The PDK used here is ASAP7 with modified .lib files: the timing, capacitance and power values were changed, while the .lef, .gds and wire RC files are unchanged. All results below are for the modified .lib, and differ from what the original PDK gives.

<file path="config.mk">
export PLATFORM = asap7
export DESIGN_NAME = payload_packer
export DESIGN_NICKNAME = d
export VERILOG_FILES = /design/src/rtl/payload_packer_pkg.sv /design/src/rtl/payload_packer_shifter.sv /design/src/rtl/payload_packer.sv
export SDC_FILE = /design/constraint.sdc
export NUM_CORES = 1
export LEC_CHECK = 0
export BUFFER_PORTS_ARGS = -buffer_cell BUFx2_ASAP7_75t_R
export CAP_MARGIN = 25
export CORE_AREA = 1 1 22.1 30.7
export CORNER = TC
export DETAILED_ROUTE_END_ITERATION = 10
export DIE_AREA = 0 0 23.1 31.7
export PLACE_DENSITY = 0.51
export SYNTH_ARGS = -nofsm -noshare
export SYNTH_HDL_FRONTEND = slang
export SYNTH_SLANG_ARGS = --single-unit
export TC_NLDM_LIB_FILES = /design/modified/asap7sc7p5t_AO_RVT_TT_nldm_211120.lib /design/modified/asap7sc7p5t_INVBUF_RVT_TT_nldm_220122.lib /design/modified/asap7sc7p5t_OA_RVT_TT_nldm_211120.lib /design/modified/asap7sc7p5t_SIMPLE_RVT_TT_nldm_211120.lib /design/modified/asap7sc7p5t_SEQ_RVT_TT_nldm_220123.lib
</file>
<file path="constraint.sdc">
# times in ps, capacitances in fF
create_clock -name iClk -period 890 [get_ports iClk]
set_input_delay 0 -clock iClk [delete_from_list [all_inputs] [get_ports iClk]]
set_output_delay 0 -clock iClk [all_outputs]
set_load 1 [all_outputs]
</file>
<file path="src/rtl/payload_packer_pkg.sv">
// rtl/payload_packer_pkg.sv - shared constants, header types, FSM states and lane-enable helper for payload_packer
//
// Contents:
//   HDR_A_BYTES / HDR_B_BYTES / HDR_C_BYTES / HDR_TOTAL_BYTES : header sizes in bytes
//   header_a_t / header_b_t / header_c_t                      : header vectors, byte 0 in the MS byte
//   packer_state_t                                            : IDLE, HDR1, BODY, TAIL
//   be_from_count(n, width)                                   : first n lanes enabled, lane 0 = bit width-1
package payload_packer_pkg;

    localparam int HDR_A_BYTES     = 4;
    localparam int HDR_B_BYTES     = 6;
    localparam int HDR_C_BYTES     = 4;
    localparam int HDR_TOTAL_BYTES = HDR_A_BYTES + HDR_B_BYTES + HDR_C_BYTES;

    // Widest bus the lane-enable helper can describe; callers size-cast the result down.
    localparam int BE_MAX = 64;

    typedef logic [HDR_A_BYTES*8-1:0] header_a_t;
    typedef logic [HDR_B_BYTES*8-1:0] header_b_t;
    typedef logic [HDR_C_BYTES*8-1:0] header_c_t;

    typedef enum logic [1:0] {
        IDLE,
        HDR1,
        BODY,
        TAIL
    } packer_state_t;

    // Enables are contiguous from lane 0, and lane 0 sits in the MS bit, so the
    // mask is a run of ones left-justified within the low `width` bits.
    function automatic logic [BE_MAX-1:0] be_from_count(input int unsigned n, input int unsigned width);
        logic [BE_MAX-1:0] ones;
        int unsigned       lanes;
        ones  = '1;
        lanes = (n > width) ? width : n;
        if (lanes == 0) begin
            return '0;
        end
        return (ones << (BE_MAX - lanes)) >> (BE_MAX - width);
    endfunction

endpackage

</file>
<file path="src/rtl/payload_packer_shifter.sv">
// rtl/payload_packer_shifter.sv - joins carried bytes with the head of a new beat and masks to a byte count
//
// Ports:
//   carry    in  RES_BYTES*8   bytes emitted first (header tail or residual), left-justified
//   incoming in  DATA_BYTES*8  new beat; its first DATA_BYTES-RES_BYTES bytes complete the output
//   count    in  CW            number of valid output lanes, from lane 0
//   data     out DATA_BYTES*8  joined beat with lanes at or beyond count forced to zero
//   be       out DATA_BYTES    lane enables for count
//   rest     out RES_BYTES*8   tail of incoming that carries into the next beat
module payload_packer_shifter
    import payload_packer_pkg::*;
#(
    parameter int DATA_BYTES = 8,
    parameter int RES_BYTES  = 6,
    parameter int CW         = 4
) (
    input  logic [RES_BYTES*8-1:0]  carry,
    input  logic [DATA_BYTES*8-1:0] incoming,
    input  logic [CW-1:0]           count,
    output logic [DATA_BYTES*8-1:0] data,
    output logic [DATA_BYTES-1:0]   be,
    output logic [RES_BYTES*8-1:0]  rest
);

    localparam int K = DATA_BYTES - RES_BYTES;

    logic [DATA_BYTES*8-1:0] joined;
    logic [DATA_BYTES*8-1:0] mask;

    always_comb begin
        joined = {carry, incoming[DATA_BYTES*8-1 -: K*8]};
        be     = DATA_BYTES'(be_from_count(32'(count), DATA_BYTES));
        mask   = '0;
        for (int i = 0; i < DATA_BYTES; i++) begin
            mask[i*8 +: 8] = {8{be[i]}};
        end
        data = joined & mask;
        rest = incoming[RES_BYTES*8-1:0];
    end

endmodule

</file>
<file path="src/rtl/payload_packer.sv">
// rtl/payload_packer.sv - merges headers A/B/C and an aligned payload stream into one packet stream
//
// Optional build macro: PAYLOAD_PACKER_ERR_EN adds a sticky oError output.
//
// Ports:
//   iClk, iReset                    clock, asynchronous active-high reset
//   iHeader_A/B/C, *_valid          headers, sampled only when the payload SOP beat is accepted
//   iPayload, iPayload_valid, iSop, iEop, iByte_enable, oReady
//                                   payload input stream, lane 0 in the MS byte
//   oValid, oPacket, oSop, oEop, oByte_enable, iReady
//                                   registered packet output stream
//   oError (PAYLOAD_PACKER_ERR_EN)  sticky protocol error flag
module payload_packer
    import payload_packer_pkg::*;
#(
    parameter int DATA_BYTES = 8
) (
    input  logic                    iClk,
    input  logic                    iReset,
    input  header_a_t               iHeader_A,
    input  logic                    iHeader_A_valid,
    input  header_b_t               iHeader_B,
    input  logic                    iHeader_B_valid,
    input  header_c_t               iHeader_C,
    input  logic                    iHeader_C_valid,
    input  logic [DATA_BYTES*8-1:0] iPayload,
    input  logic                    iPayload_valid,
    input  logic                    iSop,
    input  logic                    iEop,
    input  logic [DATA_BYTES-1:0]   iByte_enable,
    output logic                    oReady,
    output logic                    oValid,
    output logic [DATA_BYTES*8-1:0] oPacket,
    output logic                    oSop,
    output logic                    oEop,
    output logic [DATA_BYTES-1:0]   oByte_enable,
    input  logic                    iReady
`ifdef PAYLOAD_PACKER_ERR_EN
    ,
    output logic                    oError
`endif
);

    localparam int H  = HDR_TOTAL_BYTES;
    localparam int K  = 2*DATA_BYTES - H;   // payload bytes that fit behind the header in beat 1
    localparam int R  = H - DATA_BYTES;     // bytes carried from one beat into the next
    localparam int CW = $clog2(DATA_BYTES + 1);

    localparam logic [CW-1:0] K_C = CW'(K);
    localparam logic [CW-1:0] R_C = CW'(R);
    localparam logic [CW-1:0] D_C = CW'(DATA_BYTES);

    packer_state_t           state;
    logic [R*8-1:0]          hdr_tail;      // header bytes DATA_BYTES..H-1
    logic [DATA_BYTES*8-1:0] held;          // SOP beat, emitted one beat later behind the header
    logic                    held_eop;
    logic [CW-1:0]           held_n;
    logic [R*8-1:0]          residual;
    logic [CW-1:0]           rcount;

    logic                    adv;
    logic                    accept;
    logic [CW-1:0]           n_in;
    header_a_t               hdr_a;
    header_b_t               hdr_b;
    header_c_t               hdr_c;
    logic [H*8-1:0]          hdr_in;

    logic [R*8-1:0]          sh_carry;
    logic [DATA_BYTES*8-1:0] sh_incoming;
    logic [CW-1:0]           sh_count;
    logic [DATA_BYTES*8-1:0] sh_data;
    logic [DATA_BYTES-1:0]   sh_be;
    logic [R*8-1:0]          sh_rest;
    logic                    sel_eop;
    logic [CW-1:0]           sel_n;
    logic                    short_end;

    assign adv    = !oValid || iReady;
    // Gating with iReset keeps oReady low while reset is held, even though the
    // cleared output register would otherwise look ready.
    assign oReady = !iReset && adv && (state == IDLE || state == BODY);
    assign accept = iPayload_valid && oReady;
    assign n_in   = CW'($countones(iByte_enable));

    always_comb begin
        hdr_a  = iHeader_A_valid ? iHeader_A : '0;
        hdr_b  = iHeader_B_valid ? iHeader_B : '0;
        hdr_c  = iHeader_C_valid ? iHeader_C : '0;
        hdr_in = {hdr_a, hdr_b, hdr_c};
    end

    // One shifter serves HDR1, BODY and TAIL; only its carry/incoming sources differ.
    always_comb begin
        sh_carry    = residual;
        sh_incoming = iPayload;
        sel_eop     = iEop;
        sel_n       = n_in;
        case (state)
            HDR1: begin
                sh_carry    = hdr_tail;
                sh_incoming = held;
                sel_eop     = held_eop;
                sel_n       = held_n;
            end
            TAIL: begin
                sh_incoming = '0;
                sel_eop     = 1'b1;
                sel_n       = rcount;
            end
            default: begin
            end
        endcase
        // short_end: the last payload bytes fit in the current output beat, no TAIL needed.
        short_end = sel_eop && (sel_n <= K_C);
        if (state == TAIL) begin
            sh_count = rcount;
        end else if (short_end) begin
            sh_count = R_C + sel_n;
        end else begin
            sh_count = D_C;
        end
    end

    payload_packer_shifter #(
        .DATA_BYTES (DATA_BYTES),
        .RES_BYTES  (R),
        .CW         (CW)
    ) u_shifter (
        .carry    (sh_carry),
        .incoming (sh_incoming),
        .count    (sh_count),
        .data     (sh_data),
        .be       (sh_be),
        .rest     (sh_rest)
    );

    always_ff @(posedge iClk or posedge iReset) begin
        if (iReset) begin
            state        <= IDLE;
            hdr_tail     <= '0;
            held         <= '0;
            held_eop     <= 1'b0;
            held_n       <= '0;
            residual     <= '0;
            rcount       <= '0;
            oValid       <= 1'b0;
            oPacket      <= '0;
            oSop         <= 1'b0;
            oEop         <= 1'b0;
            oByte_enable <= '0;
        end else if (adv) begin
            // Beat consumed (or register empty): clear unless a new beat is produced below.
            oValid       <= 1'b0;
            oPacket      <= '0;
            oSop         <= 1'b0;
            oEop         <= 1'b0;
            oByte_enable <= '0;
            case (state)
                IDLE: begin
                    // Non-SOP beats are accepted here and silently dropped.
                    if (accept && iSop) begin
                        hdr_tail     <= hdr_in[R*8-1:0];
                        held         <= iPayload;
                        held_eop     <= iEop;
                        held_n       <= n_in;
                        oValid       <= 1'b1;
                        oSop         <= 1'b1;
                        oPacket      <= hdr_in[H*8-1 -: DATA_BYTES*8];
                        oByte_enable <= '1;
                        state        <= HDR1;
                    end
                end
                HDR1: begin
                    oValid       <= 1'b1;
                    oPacket      <= sh_data;
                    oByte_enable <= sh_be;
                    oEop         <= short_end;
                    residual     <= sh_rest;
                    rcount       <= held_n - K_C;
                    state        <= short_end ? IDLE : (held_eop ? TAIL : BODY);
                end
                BODY: begin
                    if (accept) begin
                        oValid       <= 1'b1;
                        oPacket      <= sh_data;
                        oByte_enable <= sh_be;
                        oEop         <= short_end;
                        residual     <= sh_rest;
                        rcount       <= n_in - K_C;
                        state        <= short_end ? IDLE : (iEop ? TAIL : BODY);
                    end
                end
                TAIL: begin
                    oValid       <= 1'b1;
                    oPacket      <= sh_data;
                    oByte_enable <= sh_be;
                    oEop         <= 1'b1;
                    state        <= IDLE;
                end
                default: state <= IDLE;
            endcase
        end
    end

`ifdef PAYLOAD_PACKER_ERR_EN
    logic err_set;

    always_comb begin
        err_set = 1'b0;
        if (accept) begin
            if (iSop && state == BODY) begin
                err_set = 1'b1;
            end
            if (iSop && state == IDLE && !(iHeader_A_valid && iHeader_B_valid && iHeader_C_valid)) begin
                err_set = 1'b1;
            end
            if (iByte_enable != DATA_BYTES'(be_from_count(32'(n_in), DATA_BYTES))) begin
                err_set = 1'b1;
            end
            if (!iEop && iByte_enable != '1) begin
                err_set = 1'b1;
            end
        end
    end

    always_ff @(posedge iClk or posedge iReset) begin
        if (iReset) begin
            oError <= 1'b0;
        end else if (err_set) begin
            oError <= 1'b1;
        end
    end
`endif

endmodule

</file>
<file path="asap7_excerpts/config.mk">
# Excerpt of asap7/config.mk
# The design's config.mk overrides what is set with ?=.
export DONT_USE_CELLS          = *x1p*_ASAP7* *xp*_ASAP7*
export DONT_USE_CELLS          += SDF* ICG*
export PLACE_DENSITY ?= 0.60
export MIN_ROUTING_LAYER       ?= M2
export MIN_CLK_ROUTING_LAYER   ?= M4
export MAX_ROUTING_LAYER       ?= M7
</file>
<file path="asap7_excerpts/tech.lef">
# Excerpt of asap7/lef/asap7_tech_1x_201209.lef
LAYER M2
  TYPE ROUTING ;
  DIRECTION HORIZONTAL ;
  WIDTH 0.018 ;
  PITCH 0.045 0.036 ;
END M2
LAYER M3
  TYPE ROUTING ;
  DIRECTION VERTICAL ;
  PITCH 0.036 ;
  WIDTH 0.018 ;
END M3
LAYER M4
  TYPE ROUTING ;
  DIRECTION HORIZONTAL ;
  PITCH 0.048 ;
  WIDTH 0.024 ;
END M4
LAYER M5
  TYPE ROUTING ;
  DIRECTION VERTICAL ;
  PITCH 0.048 ;
  WIDTH 0.024 ;
END M5
LAYER M6
  TYPE ROUTING ;
  DIRECTION HORIZONTAL ;
  PITCH 0.064 ;
  WIDTH 0.032 ;
END M6
LAYER M7
  TYPE ROUTING ;
  DIRECTION VERTICAL ;
  PITCH 0.064 ;
  WIDTH 0.032 ;
  TYPE ROUTING ;
  DIRECTION VERTICAL ;
END M7
# Excerpt of asap7/lef/asap7sc7p5t_28_R_1x_220121a.lef
SITE asap7sc7p5t
  CLASS CORE ;
  SIZE 0.054 BY 0.270 ;
END asap7sc7p5t
</file>
<file path="asap7_excerpts/setRC.tcl">
# Excerpt of asap7/setRC.tcl
# kohm/um and fF/um, for estimates until the routed wires are extracted.
set_layer_rc -layer M2 -resistance 4.62311E-02 -capacitance 1.84542E-01
set_layer_rc -layer M3 -resistance 3.63251E-02 -capacitance 1.53955E-01
set_layer_rc -layer M4 -resistance 2.03083E-02 -capacitance 1.89434E-01
set_layer_rc -layer M5 -resistance 1.93005E-02 -capacitance 1.71593E-01
set_layer_rc -layer M6 -resistance 1.18619E-02 -capacitance 1.76146E-01
set_layer_rc -layer M7 -resistance 1.25311E-02 -capacitance 1.47030E-01
set_wire_rc -signal -resistance 3.23151E-02 -capacitance 1.73323E-01
set_wire_rc -clock -resistance 5.13971E-02 -capacitance 1.44549E-01
</file>
<file path="asap7_excerpts/modified/cells.lib">
/* modified .lib (not the original values) */
/* An excerpt, not the whole library; the values are the modified ones that the flow read. Cells:
   for some kinds of gate, the type with the most total area after synthesis of the first run. It
   also covers part of the worst setup path after layout of the first run. Some of that path's arcs
   have their delay table, with only the index points near the path's slews and loads. Further
   tables are examples, with their first few index points only. Units and nominal conditions, the
   same in each file, are given once. Other cells, attributes and tables are omitted. */
/* /design/modified/asap7sc7p5t_AO_RVT_TT_nldm_211120.lib (modified) */
library (asap7sc7p5t_AO_RVT_TT_nldm_211120) {
  delay_model : table_lookup;
  capacitive_load_unit (1,ff);
  leakage_power_unit : "1pW";
  time_unit : "1ps";
  voltage_unit : "1V";
  nom_voltage : 0.7;
  lu_table_template (delay_template_7x7_x1) {
    variable_1 : input_net_transition;
    variable_2 : total_output_net_capacitance;
  }
  power_lut_template (power_template_7x7_x1) {
    variable_1 : input_transition_time;
    variable_2 : total_output_net_capacitance;
  }
  cell (AO21x1_ASAP7_75t_R) {
    area : 0.08748;
    leakage_power () {
      value : 115.266;
    }
    pin (Y) {
      direction : output;
      function : "(A1 * A2) + (B)";
      timing () {
        related_pin : "A1";
        timing_sense : positive_unate;
        timing_type : combinational;
        cell_rise (delay_template_7x7_x1) {
          index_1 ("5, 10, 20");
          index_2 ("0.72, 1.44");
          values ( \
            "19.5211, 23.3525", \
            "20.8182, 24.6478", \
            "23.2008, 27.0345" \
          );
        }
      }
      internal_power () {
        related_pin : "B";
        when : "(!A1 * !A2)";
        rise_power (power_template_7x7_x1) {
          index_1 ("5, 10");
          index_2 ("0.72, 1.44");
          values ( \
            "0.0737826, 0.076742", \
            "0.0707458, 0.073538" \
          );
        }
      }
    }
    pin (A1) {
      direction : input;
      capacitance : 0.578266;
    }
    pin (A2) {
      direction : input;
      capacitance : 0.592821;
    }
    pin (B) {
      direction : input;
      capacitance : 0.593566;
    }
  }
}
/* /design/modified/asap7sc7p5t_INVBUF_RVT_TT_nldm_220122.lib (modified) */
library (asap7sc7p5t_INVBUF_RVT_TT_nldm_211120) {
  lu_table_template (delay_template_7x7_x1) {
    variable_1 : input_net_transition;
    variable_2 : total_output_net_capacitance;
  }
  cell (BUFx2_ASAP7_75t_R) {
    area : 0.0729;
    leakage_power () {
      value : 128.24;
    }
    pin (Y) {
      direction : output;
      function : "A";
      timing () {
        related_pin : "A";
        timing_sense : positive_unate;
        timing_type : combinational;
        cell_rise (delay_template_7x7_x1) {
          index_1 ("20, 40");
          index_2 ("1.44, 2.88");
          values ( \
            "26.2051, 30.1077", \
            "32.6023, 36.6272" \
          );
        }
      }
    }
    pin (A) {
      direction : input;
      capacitance : 0.486194;
    }
  }
  cell (INVx1_ASAP7_75t_R) {
    area : 0.04374;
    leakage_power () {
      value : 69.576;
    }
    pin (Y) {
      direction : output;
      function : "!A";
      timing () {
        related_pin : "A";
        timing_sense : negative_unate;
        timing_type : combinational;
        cell_rise (delay_template_7x7_x1) {
          index_1 ("5, 10");
          index_2 ("0.72, 1.44");
          values ( \
            "6.35458, 9.05395", \
            "8.00341, 10.6866" \
          );
        }
      }
    }
    pin (A) {
      direction : input;
      capacitance : 0.607529;
    }
  }
}
/* /design/modified/asap7sc7p5t_OA_RVT_TT_nldm_211120.lib (modified) */
library (asap7sc7p5t_OA_RVT_TT_nldm_211120) {
  lu_table_template (delay_template_7x7_x1) {
    variable_1 : input_net_transition;
    variable_2 : total_output_net_capacitance;
  }
  power_lut_template (power_template_7x7_x1) {
    variable_1 : input_transition_time;
    variable_2 : total_output_net_capacitance;
  }
  cell (OA21x2_ASAP7_75t_R) {
    area : 0.10206;
    leakage_power () {
      value : 243.616;
    }
    pin (Y) {
      direction : output;
      function : "(A1 * B) + (A2 * B)";
      timing () {
        related_pin : "A2";
        timing_sense : positive_unate;
        timing_type : combinational;
        cell_rise (delay_template_7x7_x1) {
          index_1 ("80, 160, 320");
          index_2 ("1.44, 2.88, 5.76");
          values ( \
            "55.1572, 60.7238, 70.209", \
            "69.0875, 74.9638, 84.6322", \
            "87.0284, 93.5845, 104.193" \
          );
        }
      }
      internal_power () {
        related_pin : "B";
        when : "(!A1 * A2)";
        rise_power (power_template_7x7_x1) {
          index_1 ("5, 10");
          index_2 ("1.44, 2.88, 5.76");
          values ( \
            "0.108128, 0.113353, 0.118655", \
            "0.105823, 0.110891, 0.116328" \
          );
        }
      }
    }
    pin (A1) {
      direction : input;
      capacitance : 0.504762;
    }
    pin (A2) {
      direction : input;
      capacitance : 0.532251;
    }
    pin (B) {
      direction : input;
      capacitance : 0.521115;
    }
  }
}
/* /design/modified/asap7sc7p5t_SIMPLE_RVT_TT_nldm_211120.lib (modified) */
library (asap7sc7p5t_SIMPLE_RVT_TT_nldm_211120) {
  lu_table_template (delay_template_7x7_x1) {
    variable_1 : input_net_transition;
    variable_2 : total_output_net_capacitance;
  }
  cell (AND3x1_ASAP7_75t_R) {
    area : 0.08748;
    leakage_power () {
      value : 148.117;
    }
    pin (Y) {
      direction : output;
      function : "(A * B * C)";
      timing () {
        related_pin : "C";
        timing_sense : positive_unate;
        timing_type : combinational;
        cell_fall (delay_template_7x7_x1) {
          index_1 ("40, 80, 160");
          index_2 ("11.52, 23.04");
          values ( \
            "52.1826, 83.5801", \
            "58.7537, 90.1874", \
            "67.7473, 99.2166" \
          );
        }
      }
    }
    pin (A) {
      direction : input;
      capacitance : 0.460009;
    }
    pin (B) {
      direction : input;
      capacitance : 0.431352;
    }
    pin (C) {
      direction : input;
      capacitance : 0.430786;
    }
  }
  cell (FAx1_ASAP7_75t_R) {
    area : 0.20412;
    leakage_power () {
      value : 392.55;
    }
    pin (CON) {
      direction : output;
      function : "(!A * !B) + (!A * !CI) + (!B * !CI)";
      timing () {
        related_pin : "A";
        timing_sense : negative_unate;
        timing_type : combinational;
        cell_rise (delay_template_7x7_x1) {
          index_1 ("5, 10");
          index_2 ("0.72, 1.44, 2.88");
          values ( \
            "20.9836, 27.1391, 39.3827", \
            "22.7315, 28.9457, 41.1744" \
          );
        }
      }
    }
    pin (SN) {
      direction : output;
      function : "(A * B * !CI) + (A * !B * CI) + (!A * B * CI) + (!A * !B * !CI)";
    }
    pin (A) {
      direction : input;
      capacitance : 2.0462;
    }
    pin (B) {
      direction : input;
      capacitance : 2.23632;
    }
    pin (CI) {
      direction : input;
      capacitance : 1.6738;
    }
  }
  cell (NAND2x1_ASAP7_75t_R) {
    area : 0.08748;
    leakage_power () {
      value : 141.415;
    }
    pin (Y) {
      direction : output;
      function : "(!A) + (!B)";
      timing () {
        related_pin : "A";
        timing_sense : negative_unate;
        timing_type : combinational;
        cell_rise (delay_template_7x7_x1) {
          index_1 ("80, 160");
          index_2 ("5.76, 11.52, 23.04");
          values ( \
            "56.5965, 79.1781, 122.899", \
            "78.0737, 107.498, 152.496" \
          );
        }
      }
    }
    pin (A) {
      direction : input;
      capacitance : 0.851557;
    }
    pin (B) {
      direction : input;
      capacitance : 0.851685;
    }
  }
  cell (NOR2x1_ASAP7_75t_R) {
    area : 0.08748;
    leakage_power () {
      value : 116.529;
    }
    pin (Y) {
      direction : output;
      function : "(!A * !B)";
      timing () {
        related_pin : "A";
        timing_sense : negative_unate;
        timing_type : combinational;
        cell_rise (delay_template_7x7_x1) {
          index_1 ("5, 10");
          index_2 ("0.72, 1.44, 2.88");
          values ( \
            "8.54645, 11.13, 16.2197", \
            "9.93105, 12.535, 17.6512" \
          );
        }
      }
    }
    pin (A) {
      direction : input;
      capacitance : 0.931265;
    }
    pin (B) {
      direction : input;
      capacitance : 0.945977;
    }
  }
  cell (OR2x2_ASAP7_75t_R) {
    area : 0.08748;
    leakage_power () {
      value : 238.796;
    }
    pin (Y) {
      direction : output;
      function : "(A) + (B)";
      timing () {
        related_pin : "A";
        timing_sense : positive_unate;
        timing_type : combinational;
        cell_fall (delay_template_7x7_x1) {
          index_1 ("40, 80");
          index_2 ("23.04, 46.08");
          values ( \
            "81.3569, 124.939", \
            "90.1078, 133.677" \
          );
        }
      }
    }
    pin (A) {
      direction : input;
      capacitance : 0.53712;
    }
    pin (B) {
      direction : input;
      capacitance : 0.55201;
    }
  }
  cell (TIEHIx1_ASAP7_75t_R) {
    area : 0.04374;
    leakage_power () {
      value : 0.885601;
    }
    pin (H) {
      direction : output;
      function : "1";
    }
  }
  cell (XNOR2x2_ASAP7_75t_R) {
    area : 0.16038;
    leakage_power () {
      value : 281.479;
    }
    pin (Y) {
      direction : output;
      function : "(A * B) + (!A * !B)";
      timing () {
        related_pin : "A";
        timing_sense : positive_unate;
        timing_type : combinational;
        when : "B";
        cell_rise (delay_template_7x7_x1) {
          index_1 ("5, 10");
          index_2 ("1.44, 2.88");
          values ( \
            "25.4723, 29.7711", \
            "26.8153, 31.1136" \
          );
        }
      }
    }
    pin (A) {
      direction : input;
      capacitance : 1.02129;
    }
    pin (B) {
      direction : input;
      capacitance : 0.987365;
    }
  }
}
/* /design/modified/asap7sc7p5t_SEQ_RVT_TT_nldm_220123.lib (modified) */
library (asap7sc7p5t_SEQ_RVT_TT_nldm_220123) {
  lu_table_template (delay_template_7x7) {
    variable_1 : input_net_transition;
    variable_2 : total_output_net_capacitance;
  }
  power_lut_template (passive_power_template_7x1) {
    variable_1 : input_transition_time;
  }
  cell (DFFASRHQNx1_ASAP7_75t_R) {
    area : 0.37908;
    leakage_power () {
      value : 467.459;
    }
    pin (QN) {
      direction : output;
      function : "IQN";
      timing () {
        related_pin : "CLK";
        timing_sense : non_unate;
        timing_type : rising_edge;
        cell_fall (delay_template_7x7) {
          index_1 ("10, 20");
          index_2 ("2.88, 5.76");
          values ( \
            "79.2872, 94.7307", \
            "83.1521, 98.5984" \
          );
        }
      }
    }
    pin (CLK) {
      direction : input;
      capacitance : 0.402722;
      internal_power () {
        when : "(!D * !RESETN * !SETN * !QN)";
        rise_power (passive_power_template_7x1) {
          index_1 ("5, 10");
          values ( \
            "0.19492, 0.192799" \
          );
        }
      }
    }
    pin (D) {
      direction : input;
      capacitance : 0.488661;
    }
    pin (RESETN) {
      direction : input;
      capacitance : 0.643617;
    }
    pin (SETN) {
      direction : input;
      capacitance : 0.939122;
    }
    ff (IQN,IQNN) {
      clear : "!SETN";
      clocked_on : "CLK";
      next_state : "!D";
      preset : "!RESETN";
    }
  }
}
</file>
The following results are with the modified .lib, not the original.
**The excerpt's cells in the synthesized netlist of the first run**

Instances and area:

| cell | number | total area (um2) |
|---|---|---|
| DFFASRHQNx1 | 246 | 93.254 |
| AO21x1 | 179 | 15.659 |
| OA21x2 | 147 | 15.003 |
| INVx1 | 253 | 11.066 |
| AND3x1 | 97 | 8.486 |
| BUFx2 | 94 | 6.853 |
| NAND2x1 | 22 | 1.925 |
| FAx1 | 4 | 0.816 |
| XNOR2x2 | 4 | 0.642 |
| OR2x2 | 6 | 0.525 |
| NOR2x1 | 5 | 0.437 |
| TIEHIx1 | 1 | 0.044 |
| types not in the excerpt (26) | 225 | 30.443 |
| all cells | 1283 | 185.151 |

**Worst setup path after layout of the first run, arc by arc**

Extracted parasitics: loads include the wires, and delays are computed at the effective capacitance, not at the whole load.

- Path type: reg2reg
- Clock arrival at the launching flip-flop: 98.9 ps

Arc by arc:

| cell | timing arc | edge in and out | wire delay to the input (ps) | input transition (ps) | output load (fF) | arc delay (ps) |
|---|---|---|---|---|---|---|
| DFFASRHQNx1 | CLK to QN | rise to fall | 0.0 | 16.9 | 3.66 | 86.0 |
| OR2x2 | A to Y | fall to fall | 0.2 | 50.9 | 34.52 | 100.3 |
| AND3x1 | C to Y | fall to fall | 8.0 | 156.8 | 16.37 | 78.6 |
| NAND2x1 | A to Y | fall to rise | 0.4 | 103.7 | 13.62 | 92.1 |
| BUFx3 | A to Y | rise to rise | 3.2 | 141.4 | 63.78 | 130.3 |
| OA21x2 | A2 to Y | rise to rise | 30.8 | 265.8 | 0.65 | 77.5 |
| BUFx2 | A to Y | rise to rise | 0.1 | 23.7 | 0.85 | 25.7 |

- Arrival: 732.2 ps
- Required time: 967.6 ps
- Path slack: 235.4 ps

The following results are with the modified .lib, not the original.
==> results of run 1 <==
state kept, by name (all words and copies together) (netlist names), 2 cells and up:
| register | count |
|---|---|
| rcount | 4 |
| state | 2 |
| oByte_enable | 8 |
| held_n | 4 |
| hdr_tail | 48 |
| residual | 48 |
| oPacket | 64 |
| held | 64 |
synthesized netlist by cell type (all sizes together), types with 5 or more instances:
master	instances
AND2	29
AND3	97
AO21	179
AO22	16
AO221	74
AO222	15
AO32	17
AOI21	8
AOI211	17
BUF	101
DFFASRHQN	246
INV	254
NAND2	22
NOR2	6
OA21	147
OA22	12
OAI21	5
OR2	6
per-stage QoR:
step | cells | total power, mW | utilization (%) | setup slack, ps
after global placement | 1927 | 1.07 | 34.8 | 171
after global routing | 2634 | 1.42 | 43.9 | 208
after CTS | 2345 | 1.32 | 40.4 | 228
final | 2634 | 1.35 | 43.9 | 235
after detailed placement | 1928 | 1.08 | 34.8 | 165
after floorplan | 1528 | 0.943 | - | 6.74
metal layers:
metal / vias up / GRT usage (%) / share of wire, %
M1: 6403 / - / -
M6: 0 / 0 / 0
M4: 141 / 1.94 / 8.7
M7: - / 0 / 0
M2: 9661 / 20.6 / 36
M3: 1073 / 20.7 / 52
M5: 0 / 2.16 / 3.1
power groups by stage:
stage | Clock [mW] | Combinational [mW] | Sequential [mW]
after floorplan | 0 | 0.498 | 0.445
after global placement | 0 | 0.621 | 0.453
after detailed placement | 0 | 0.626 | 0.454
after CTS | 0.183 | 0.686 | 0.448
after global routing | 0.193 | 0.772 | 0.456
final | 0.180 | 0.724 | 0.448
final cells by class:
class / count / share of cell area [%]
tie cells: 246 / 3.96
repair buffers: 965 / 26.3
flip-flops and latches: 246 / 34.3
clock inverters: 2 / 0.0429
multi-input cells: 681 / 26.9
well taps: 218 / 2.34
clock buffers: 22 / 2.05
inverters: 254 / 4.11
cells by family (layout without fill, tap and decap cells):
logic type	count (synthesis)	count (layout)	synth area share, %
buffers and inverters	355	1243	10.1
adder cells (fa/ha/maj)	4	4	0.441
AO/OA/AOI/OAI	501	501	30.4
other	1	246	0.0236
flip-flops	246	246	50.4
AND/OR/NAND/NOR	172	172	8.31
XOR/XNOR	4	4	0.346
worst max-delay path, delay by kind of cell (launching register included):
kind	cells	cell delay, ps
compound gates	1	77
buf+inv	2	156
flops	1	86
simple gates	3	271
worst min-delay path by stage:
stage | depth (start not counted) | to | slack [ps]
after floorplan | 1 | oPacket[24] | 16
after global placement | 2 | oPacket[25] | 36
after detailed placement | 2 | oPacket[26] | 36
after CTS | 2 | held[10] | -66
after global routing | 6 | oPacket[17] | 1
final | 6 | oPacket[16] | 8
what timing repair did:
action                     in CTS  in global routing
setup endpoints to repair       0                  0
hold endpoints to repair      288                190
hold buffers                  393                287
==> Flow_metrics.wiki, run 1 <==
{| class="wikitable"
! Metric !! Value
|-
| Floorplan row count || 109
|-
| Share of flip-flops with an asynchronous set or reset after synthesis || 100%
|-
| Seq/Total Area, Yosys || 50.4%
|-
| DRT M2 WL || 2140 µm
|-
| Fraction of layout cells with a size suffix above 1 || 50.3%
|-
| Largest stage delay on the critical path || 130 ps
|-
| Sequential fraction of design power || 33.2%
|-
| Final Slew Violations || 0
|-
| Core outline area || between 600 and 700 µm²
|-
| Source of the worst register-to-register timing path || oValid
|-
| Switching part of the total || 42.3%
|-
| Leakage Power || 231 nW
|-
| Detailed Place HPWL || 3700 µm
|-
| Wirelength, routed || 5990 µm
|-
| Initial DRC count || approximately 450
|-
| End point of the critical path || held[41]
|-
| Critical Path Source Type || flop
|-
| Post-synthesis cell area || 185 µm²
|-
| Number of optimization iterations in the first detailed-route pass || 6
|-
| Setup Viol. Count Final || 0
|-
| First-pass GRT wire length || 8660 µm
|-
| GRT overflow || 0
|-
| Startpoint of the lowest-slack hold path || iHeader_B[32]
|-
| Area of the multi-input gates || 73.1 µm²
|-
| Vias in the first global route || approximately 15k
|-
| Net Sw Power || 0.572 mW
|-
| Relative max-transition margin || 16.7%
|-
| Drc violations || 0
|-
| Required time of the worst setup path || 968 ps
|-
| Largest vdd supply drop || 1920 µV
|-
| Critical path launch point || oValid
|-
| RSZ-0062 raised after global routing || false
|-
| Largest net degree at the start of global routing || 129
|-
| M3 wire length || around 3100 µm
|-
| Number of hold-slack violations in the final timing report || 0
|-
| Cell accounting for the most synthesized area || DFFASRHQNx1_ASAP7_75t_R
|-
| Die height || 31.7 µm
|-
| Clock latency reported for the late side of the worst-skew pair || 99 ps
|-
| Commonest cells after routing, fill and taps aside || BUFx2_ASAP7_75t_R (950), INVx1_ASAP7_75t_R (252), DFFASRHQNx1_ASAP7_75t_R (246), TIEHIx1_ASAP7_75t_R (246), AO21x1_ASAP7_75t_R (178)
|-
| Crit path max fanout || 76
|-
| Most common cell after layout, fill and taps aside || BUFx2_ASAP7_75t_R
|-
| Endpoint of the worst-slack reg-to-reg timing path || held[41]
|-
| Setup TNS || 0 ps
|-
| Die width || 23.1 µm
|-
| Storage cell area || between 90 and 100 µm²
|-
| Global router's overall resource usage || a little under a tenth
|-
| Path type of the worst min-delay path || input pin to flop
|-
| Number of buffers created by CTS || 16
|-
| Fraction of post-synthesis cell area in the top cell type by area || about half
|-
| Synth area leaders || DFFASRHQNx1_ASAP7_75t_R (50%), AO21x1_ASAP7_75t_R (8.5%), OA21x2_ASAP7_75t_R (8.1%), INVx1_ASAP7_75t_R (6.0%), AO221x1_ASAP7_75t_R (5.7%)
|-
| Longest Clk Path Bufs || 3
|-
| Register-to-register setup slack || between 200 and 250 ps
|-
| CP max stage cell || BUFx3_ASAP7_75t_R
|-
| Arrival @ worst endpoint || 732 ps
|-
| CTS tree || built
|-
| Setup skew after layout || 7.69 ps
|-
| Remaining antenna violation count || 0
|-
| Max-capacitance violation count || 0
|-
| Internal power contribution || 0.780 mW
|-
| Clock edge transition at the registers on the reported setup and hold paths || 18 ps
|-
| Result of the run || complete, no violations
|-
| Initial cell density of the core || 29.9%
|-
| Warnings, synthesis || 1
|-
| Number of distinct standard cells referenced by the synthesized netlist || 38
|-
| PD cells || a little under 5000 nW/µm²
|-
| DR WL/cell || 2.27 µm
|-
| Detail Route M4 WL || 522 µm
|-
| Final critical delay including setup and external delays || 655 ps
|-
| Register bit count reported by yosys || 246
|-
| Critical path class || flop to flop
|-
| Number of vias per cell || between 6 and 7
|-
| Total via count in the routed design || ~17k
|-
| Port-buffer cells || 268
|-
| Count of mapped cells out of synthesis || 1,283
|-
| H-Tree Depth || 1
|-
| Buffer type at the clock tree root || BUFx8_ASAP7_75t_R
|-
| Combinational power share || 53.5%
|-
| Depth of the most critical reg-to-reg path || 6
|-
| Transition at the pin with the smallest max-transition slack || 266 ps
|-
| Cell breakdown of the critical path || OR2x2, AND3x1, NAND2x1, BUFx3, OA21x2, BUFx2
|-
| DIE AREA || roughly 730 µm²
|-
| Post-CTS Repair Setup Buffers || 0
|-
| Timing-limited maximum frequency || around 1500 MHz
|-
| Global placement routability congestion || around 0.54
|-
| Portion of the clock cycle consumed by the worst path in the final layout || 73.6%
|-
| Antenna diode count || 0
|-
| Count of boundary I/O pins || roughly 270
|-
| Filler instances || approximately 3.2k
|-
| Layout overhead on the synthesized area || 46.8%
|-
| Post-Route Hold Slack || approximately 8.2 ps
|-
| Avg Cell Area, Syn || 0.144 µm²
|-
| Placed instance area || 216 µm²
|-
| Clock group share of total power || roughly an eighth
|-
| CP endpoint kind || flop
|-
| Number of clock sinks || between 200 and 250
|-
| Top flip-flop cell by instance count after synthesis || DFFASRHQNx1_ASAP7_75t_R
|-
| Net count of the finished layout || ~2.6k
|-
| Summed area of non-filler cells in the final layout || between 200 and 300 µm²
|}
No activity file was read; power rests on OpenSTA's default activity.
==> inputs of run 2 (changes only) <==
--- a/config.mk
+++ b/config.mk
@@ -11,7 +11,7 @@
 export CORNER = TC
 export DETAILED_ROUTE_END_ITERATION = 10
 export DIE_AREA = 0 0 23.1 31.7
-export PLACE_DENSITY = 0.51
+export PLACE_DENSITY = 0.49
 export SYNTH_ARGS = -nofsm -noshare
 export SYNTH_HDL_FRONTEND = slang
 export SYNTH_SLANG_ARGS = --single-unit
==> constraint.sdc (replaced) <==
# times in ps, capacitances in fF
create_clock -name iClk -period 610 [get_ports iClk]
set_input_delay 0 -clock iClk [delete_from_list [all_inputs] [get_ports iClk]]
set_output_delay 0 -clock iClk [all_outputs]
set_load 1 [all_outputs]
The following results are with the modified .lib, not the original.
==> run 2 against run 1 <==
Net effect:
- largest power group unchanged
- wire length down 0.25%
- critical path depth increased by 11
- sequential share of layout area shrank 0.13 points
- design area up 0.38%
- global-route usage is essentially flat
- sequential power increased by 46%
==> Flow_metrics.wiki, run 2 (same netlist as run 1, synthesis figures left out) <==
{| class="wikitable"
! Metric !! Value
|-
| Result of the run || complete, no violations
|-
| Number of hold-slack violations in the final timing report || 0
|-
| Number of hold buffers added after CTS || 396
|-
| CP endpoint kind || flop
|-
| Port-buffer cells || 268
|-
| Utilization after layout || between 40% and 50%
|-
| Net count of the finished layout || 2,626
|-
| DRT M2 WL || 2200 µm
|-
| First-pass GRT wire length || 8690 µm
|-
| Summed area of non-filler cells in the final layout || 273 µm²
|-
| RSZ-0062 raised after global routing || false
|-
| Global router's overall resource usage || under 10%
|-
| Largest vdd supply drop || 2980 µV
|-
| Total placed cells including tap cells || just under 2k
|-
| Register-to-register setup slack || 86 ps
|-
| GRT overflow || 0
|-
| PD cells || 7250 nW/µm²
|-
| Final Slew Violations || 0
|-
| Pwr Total || a little under 2 mW
|-
| Min setup slack post-route || just under 70 ps
|-
| Buffer type at the clock tree root || BUFx8_ASAP7_75t_R
|-
| Critical Path Source Type || input pin
|-
| Detail Route M4 WL || 484 µm
|-
| Number of vias per cell || between 6 and 7
|-
| Most common cell after layout, fill and taps aside || BUFx2_ASAP7_75t_R
|-
| Total via count in the routed design || 17.4k
|-
| Count of boundary I/O pins || 269
|-
| Number of clock sinks || ~250
|-
| Layout overhead on the synthesized area || 47.4%
|-
| Critical path class || input pin to flop
|-
| CTS tree || built
|-
| Crit path max fanout || 14
|-
| Detailed Place HPWL || 3810 µm
|-
| Longest Clk Path Bufs || 3
|-
| Arrival @ worst endpoint || 616 ps
|-
| Clock edge transition at the registers on the reported setup and hold paths || 18 ps
|-
| Transition at the pin with the smallest max-transition slack || 231 ps
|-
| Setup TNS || 0 ps
|-
| Post-Route Hold Slack || between 6 and 7 ps
|-
| Setup Viol. Count Final || 0
|-
| Required time of the worst setup path || 686 ps
|-
| Leakage Power || approximately 230 nW
|-
| Filler instances || ~3.3k
|-
| Vias in the first global route || between 15k and 20k
|-
| Number of buffers created by CTS || 16
|-
| Final critical delay including setup and external delays || 540 ps
|-
| Wirelength, routed || 5980 µm
|-
| Worst setup slack after placement || -15.2 ps
|-
| Commonest cells after routing, fill and taps aside || BUFx2_ASAP7_75t_R (946), INVx1_ASAP7_75t_R (252), DFFASRHQNx1_ASAP7_75t_R (246), TIEHIx1_ASAP7_75t_R (246), AO21x1_ASAP7_75t_R (178)
|-
| Floorplan row count || 109
|-
| Post-CTS Repair Setup Buffers || 0
|-
| Number of optimization iterations in the first detailed-route pass || 6
|-
| Global placement routability congestion || 0.561
|-
| Die height || between 30 and 40 µm
|-
| Timing-limited maximum frequency || 1850 MHz
|-
| Initial DRC count || 539
|-
| Die width || 23.1 µm
|-
| Portion of the clock cycle consumed by the worst path in the final layout || 88.6%
|-
| Path type of the worst min-delay path || input pin to flop
|-
| Final cell count without fillers || 2,652
|-
| Setup skew after layout || 8.97 ps
|-
| DIE AREA || between 700 and 800 µm²
|-
| DR WL/cell || 2.25 µm
|-
| Biggest registers after layout || held x64, oPacket x64
|-
| Fraction of layout cells with a size suffix above 1 || 50.7%
|-
| Largest net degree at the start of global routing || 97
|-
| M3 wire length || slightly above 3000 µm
|-
| Placed instance area || 218 µm²
|-
| Max-capacitance violation count || 0
|-
| Storage cell area || 93.3 µm²
|-
| Relative max-transition margin || ~28%
|-
| Area of the multi-input gates || 73.1 µm²
|-
| Antenna diode count || 0
|-
| H-Tree Depth || 1
|-
| Core outline area || 620 µm²
|-
| Remaining antenna violation count || 0
|-
| Clock latency reported for the late side of the worst-skew pair || about 100 ps
|-
| Drc violations || 0
|-
| Initial cell density of the core || 29.9%
|}
run 2: changes by cell type in the layout (fill, tap and decap cells not counted):
cell / change
BUFx3_ASAP7_75t_R: +19
INVx2_ASAP7_75t_R: +2
BUFx2_ASAP7_75t_R: -4
BUFx6f_ASAP7_75t_R: +4
BUFx8_ASAP7_75t_R: -1
BUFx24_ASAP7_75t_R: -2
INVx4_ASAP7_75t_R: -1
INVx5_ASAP7_75t_R: +1
run 2: path summary, 6_finish.rpt:
kind	from	endpoint	cells past startpoint
setup reg to reg	state[1]	oPacket[24]	9
setup / recovery	iByte_enable[1]	oPacket[24]	17
hold reg to reg	rcount[0]	rcount[0]	1
min in group asynchronous	iReset	residual[17]	6
max in group asynchronous	iReset	hdr_tail[39]	6
hold / removal	iHeader_A_valid	oPacket[60]	4
run 2: critical path, cell delays in order:
cell and delay [ps]:
BUFx2_ASAP7_75t_R 18, INVx1_ASAP7_75t_R 13, FAx1_ASAP7_75t_R 41, BUFx3_ASAP7_75t_R 29, FAx1_ASAP7_75t_R 56, INVx1_ASAP7_75t_R 17
FAx1_ASAP7_75t_R 34, FAx1_ASAP7_75t_R 101, NAND2x1_ASAP7_75t_R 25, AO21x1_ASAP7_75t_R 25, AND3x1_ASAP7_75t_R 31, AO32x1_ASAP7_75t_R 36
AND5x1_ASAP7_75t_R 39, OA31x2_ASAP7_75t_R 51, BUFx6f_ASAP7_75t_R 33, AO222x2_ASAP7_75t_R 37, BUFx2_ASAP7_75t_R 23
run 2: power by group:
part / leakage (nW) / internal, mW / switching [mW]
clock network: 7.81 / 0.100 / 0.157
registers: 68.3 / 0.568 / 0.0850
logic: 157 / 0.473 / 0.597
total: 233 / 1.14 / 0.838
run 2: cell type report:
class,count,area share [%]
Multi-Input combinational cell,681,26.8
Clock inverter,4,0.0855
Tap cell,218,2.33
Clock buffer,19,1.89
Tie cell,246,3.94
Timing Repair Buffer,984,26.7
Inverter,254,4.10
Sequential cell,246,34.2
run 2: routing by layer:
layer	share of wire, %	global-route usage, %
M7	0	0
M4	8.1	1.88
M6	0	0
M3	52	20.5
M5	3.0	1.91
M2	37	21.0
==> inputs of run 3 (changes only) <==
--- a/config.mk
+++ b/config.mk
@@ -9,9 +9,11 @@
 export CAP_MARGIN = 25
 export CORE_AREA = 1 1 22.1 30.7
 export CORNER = TC
+export CTS_BUF_LIST = BUFx8_ASAP7_75t_R BUFx16f_ASAP7_75t_R
 export DETAILED_ROUTE_END_ITERATION = 10
 export DIE_AREA = 0 0 23.1 31.7
 export PLACE_DENSITY = 0.49
+export RECOVER_POWER = 100
 export SYNTH_ARGS = -nofsm -noshare
 export SYNTH_HDL_FRONTEND = slang
 export SYNTH_SLANG_ARGS = --single-unit
The following results are with the modified .lib, not the original.
==> run 3 against run 2 <==
Net effect:
- the flow now finishes with violations (max-slew violations)
- sequential share of layout area rose by 0.095 points
- critical path depth is 11 lower
- die area unchanged
- core utilization is 0.12 points lower
- final cell count unchanged
- first-iteration DRC count up 6.9%
- non-clock buffer count unchanged
- count of clock-buffer cells in the layout shrank 2
- flip-flop and latch count is the same
- largest cell class unchanged
==> Flow_metrics.wiki, run 3 (same netlist as run 1, synthesis figures left out) <==
{| class="wikitable"
! Metric !! Value
|-
| Vias in the first global route || 15.2k
|-
| Setup TNS || 0 ps
|-
| Clock edge transition at the registers on the reported setup and hold paths || 18 ps
|-
| Path type of the worst min-delay path || input pin to flop
|-
| Cells on Worst Hold Path || 5
|-
| Required time of the worst setup path || a little under 700 ps
|-
| Cell family contributing the most delay on the critical path || buffers and inverters
|-
| Wirelength, routed || 5970 µm
|-
| Depth of the most critical reg-to-reg path || 6
|-
| Buffer and inverter count on the worst path || 3
|-
| Final Slew Violations || 255
|-
| Largest vdd supply drop || between 2000 and 3000 µV
|-
| Utilization after layout || 43.9%
|-
| CTS tree || built
|-
| Number of clock sinks || approximately 250
|-
| Critical path class || flop to flop
|-
| Die height || approximately 32 µm
|-
| Floorplan row count || 109
|-
| Transition at the pin with the smallest max-transition slack || between 400 and 500 ps
|-
| Fraction of layout cells with a size suffix above 1 || around half
|-
| CP endpoint kind || flop
|-
| Timing-limited maximum frequency || 1800 MHz
|-
| Largest net degree at the start of global routing || 97
|-
| Buffer type at the clock tree root || BUFx8_ASAP7_75t_R
|-
| Placed instance area || 218 µm²
|-
| First-pass GRT wire length || between 8000 and 9000 µm
|-
| Crit path max fanout || 69
|-
| Arrival @ worst endpoint || 635 ps
|-
| Global placement routability congestion || between 0.5 and 0.6
|-
| Longest Clk Path Bufs || 3
|-
| Filler instances || 3,270
|-
| Startpoint of the lowest-slack hold path || iHeader_A[31]
|-
| DR WL/cell || 2.25 µm
|-
| Summed area of non-filler cells in the final layout || 272 µm²
|-
| Most repeated library cell on the critical path || BUFx2_ASAP7_75t_R
|-
| Drc violations || 0
|-
| Global router's overall resource usage || 9.38%
|-
| Number of hold-slack violations in the final timing report || 0
|-
| Clock latency reported for the late side of the worst-skew pair || 101 ps
|-
| CP max stage cell || BUFx2_ASAP7_75t_R
|-
| Register-to-register setup slack || 55 ps
|-
| Leakage Power || 231 nW
|-
| Commonest cells after routing, fill and taps aside || BUFx2_ASAP7_75t_R (962), INVx1_ASAP7_75t_R (255), DFFASRHQNx1_ASAP7_75t_R (246), TIEHIx1_ASAP7_75t_R (246), AO21x1_ASAP7_75t_R (178)
|-
| Biggest registers after layout || held x64, oPacket x64
|-
| Port-buffer cells || roughly 270
|-
| Endpoint of the worst-slack reg-to-reg timing path || held[43]
|-
| GRT overflow || 0
|-
| Setup skew after layout || between 8 and 9 ps
|-
| Max-capacitance violation count || 0
|-
| H-Tree Depth || 1
|-
| Detailed Place HPWL || 3810 µm
|-
| Initial cell density of the core || around 30%
|-
| Most common cell after layout, fill and taps aside || BUFx2_ASAP7_75t_R
|-
| Die width || 23.1 µm
|-
| Total via count in the routed design || between 15k and 20k
|-
| Initial DRC count || 576
|-
| DIE AREA || about 730 µm²
|-
| Number of vias per cell || 6.54
|-
| End point of the worst hold path || oPacket[63]
|-
| PD cells || ~7300 nW/µm²
|-
| Relative max-transition margin || -52.4%
|-
| Count of boundary I/O pins || ~270
|-
| Setup Viol. Count Final || 0
|-
| Antenna diode count || 0
|-
| RSZ-0062 raised after global routing || false
|-
| Largest stage delay on the critical path || ~160 ps
|-
| Pwr Total || 1.98 mW
|-
| Final critical delay including setup and external delays || 555 ps
|-
| Number of optimization iterations in the first detailed-route pass || 4
|-
| Failing checks || max-slew violations
|-
| Result of the run || complete, but fails checks
|-
| Cell breakdown of the critical path || BUFx6f, AND3x1, NAND2x1, BUFx2, OA21x2, BUFx2
|-
| Core outline area || approximately 620 µm²
|-
| Portion of the clock cycle consumed by the worst path in the final layout || 90.9%
|-
| Source of the worst register-to-register timing path || state[0]
|-
| Remaining antenna violation count || 0
|-
| Number of buffers created by CTS || 16
|-
| Net count of the finished layout || 2,626
|-
| Layout overhead on the synthesized area || 47.0%
|-
| Critical Path Source Type || flop
|-
| Critical Path Stages || 6
|}
## run 3: changes by cell type in the layout (fill, tap and decap cells not counted)
cell / before / now
BUFx2_ASAP7_75t_R: 946 / 962
BUFx3_ASAP7_75t_R: 31 / 19
BUFx6f_ASAP7_75t_R: 8 / 3
INVx1_ASAP7_75t_R: 252 / 255
BUFx8_ASAP7_75t_R: 4 / 3
INVx5_ASAP7_75t_R: 1 / 0
## run 3: timing repair
| item | 4_1_cts | 5_1_grt |
|---|---|---|
| endpoints found under the hold margin | 318 | 180 |
| setup buffers | 0 | 0 |
| hold buffers | 396 | 281 |
| endpoints found under the setup margin | 0 | 0 |
## run 3: metal layers
metal  global-route usage, %  routed length [µm]  vias up
M2                      21.0                2210     9778
M6                         0                   0        0
M1                         -                   -     6440
M5                      1.91                 175        2
M3                      20.5                3100      982
M7                         0                   0        -
M4                      1.88                 483      154
## run 3: worst max path at each step
stage / from / to / slack [ps]
after floorplan: iByte_enable[1] / oPacket[30] / 35
after global placement: iByte_enable[1] / oPacket[26] / -7
after detailed placement: iByte_enable[1] / oPacket[24] / -15
after CTS: iByte_enable[1] / oPacket[24] / 74
after global routing: state[1] / residual[26] / 27
final: state[0] / held[43] / 55
## run 3: final cells by class
type                            count  area (µm²)  share of cell area [%]
Inverter                          254        11.1                    4.09
Clock buffer                       17        5.02                    1.84
Multi-Input combinational cell    681        73.1                    26.9
Tie cell                          246        10.8                    3.95
Clock inverter                      6       0.321                   0.118
Timing Repair Buffer              984        72.2                    26.5
Tap cell                          218        6.36                    2.34
Sequential cell                   246        93.3                    34.3
## run 3: report_power, final
part,switching (mW),internal [mW]
sequential,0.0850,0.569
combinational,0.596,0.469
clock,0.157,0.0990
total,0.838,1.14
## run 3: worst reg2reg max path, stage delays in order (launching register included)
cell and delay [ps]:
DFFASRHQNx1_ASAP7_75t_R 87, BUFx6f_ASAP7_75t_R 59, AND3x1_ASAP7_75t_R 66, NAND2x1_ASAP7_75t_R 33, BUFx2_ASAP7_75t_R 155, OA21x2_ASAP7_75t_R 108
BUFx2_ASAP7_75t_R 26
## run 3: metrics by stage
stage                     hold WS (ps)  worst slack [ps]  instances
after floorplan                   15.7              35.0       1528
after global placement            36.3             -7.10       1952
after detailed placement          36.2             -15.2       1952
after CTS                        -66.2              74.1       2371
after global routing             0.415              26.8       2652
final                             6.29              55.2       2652
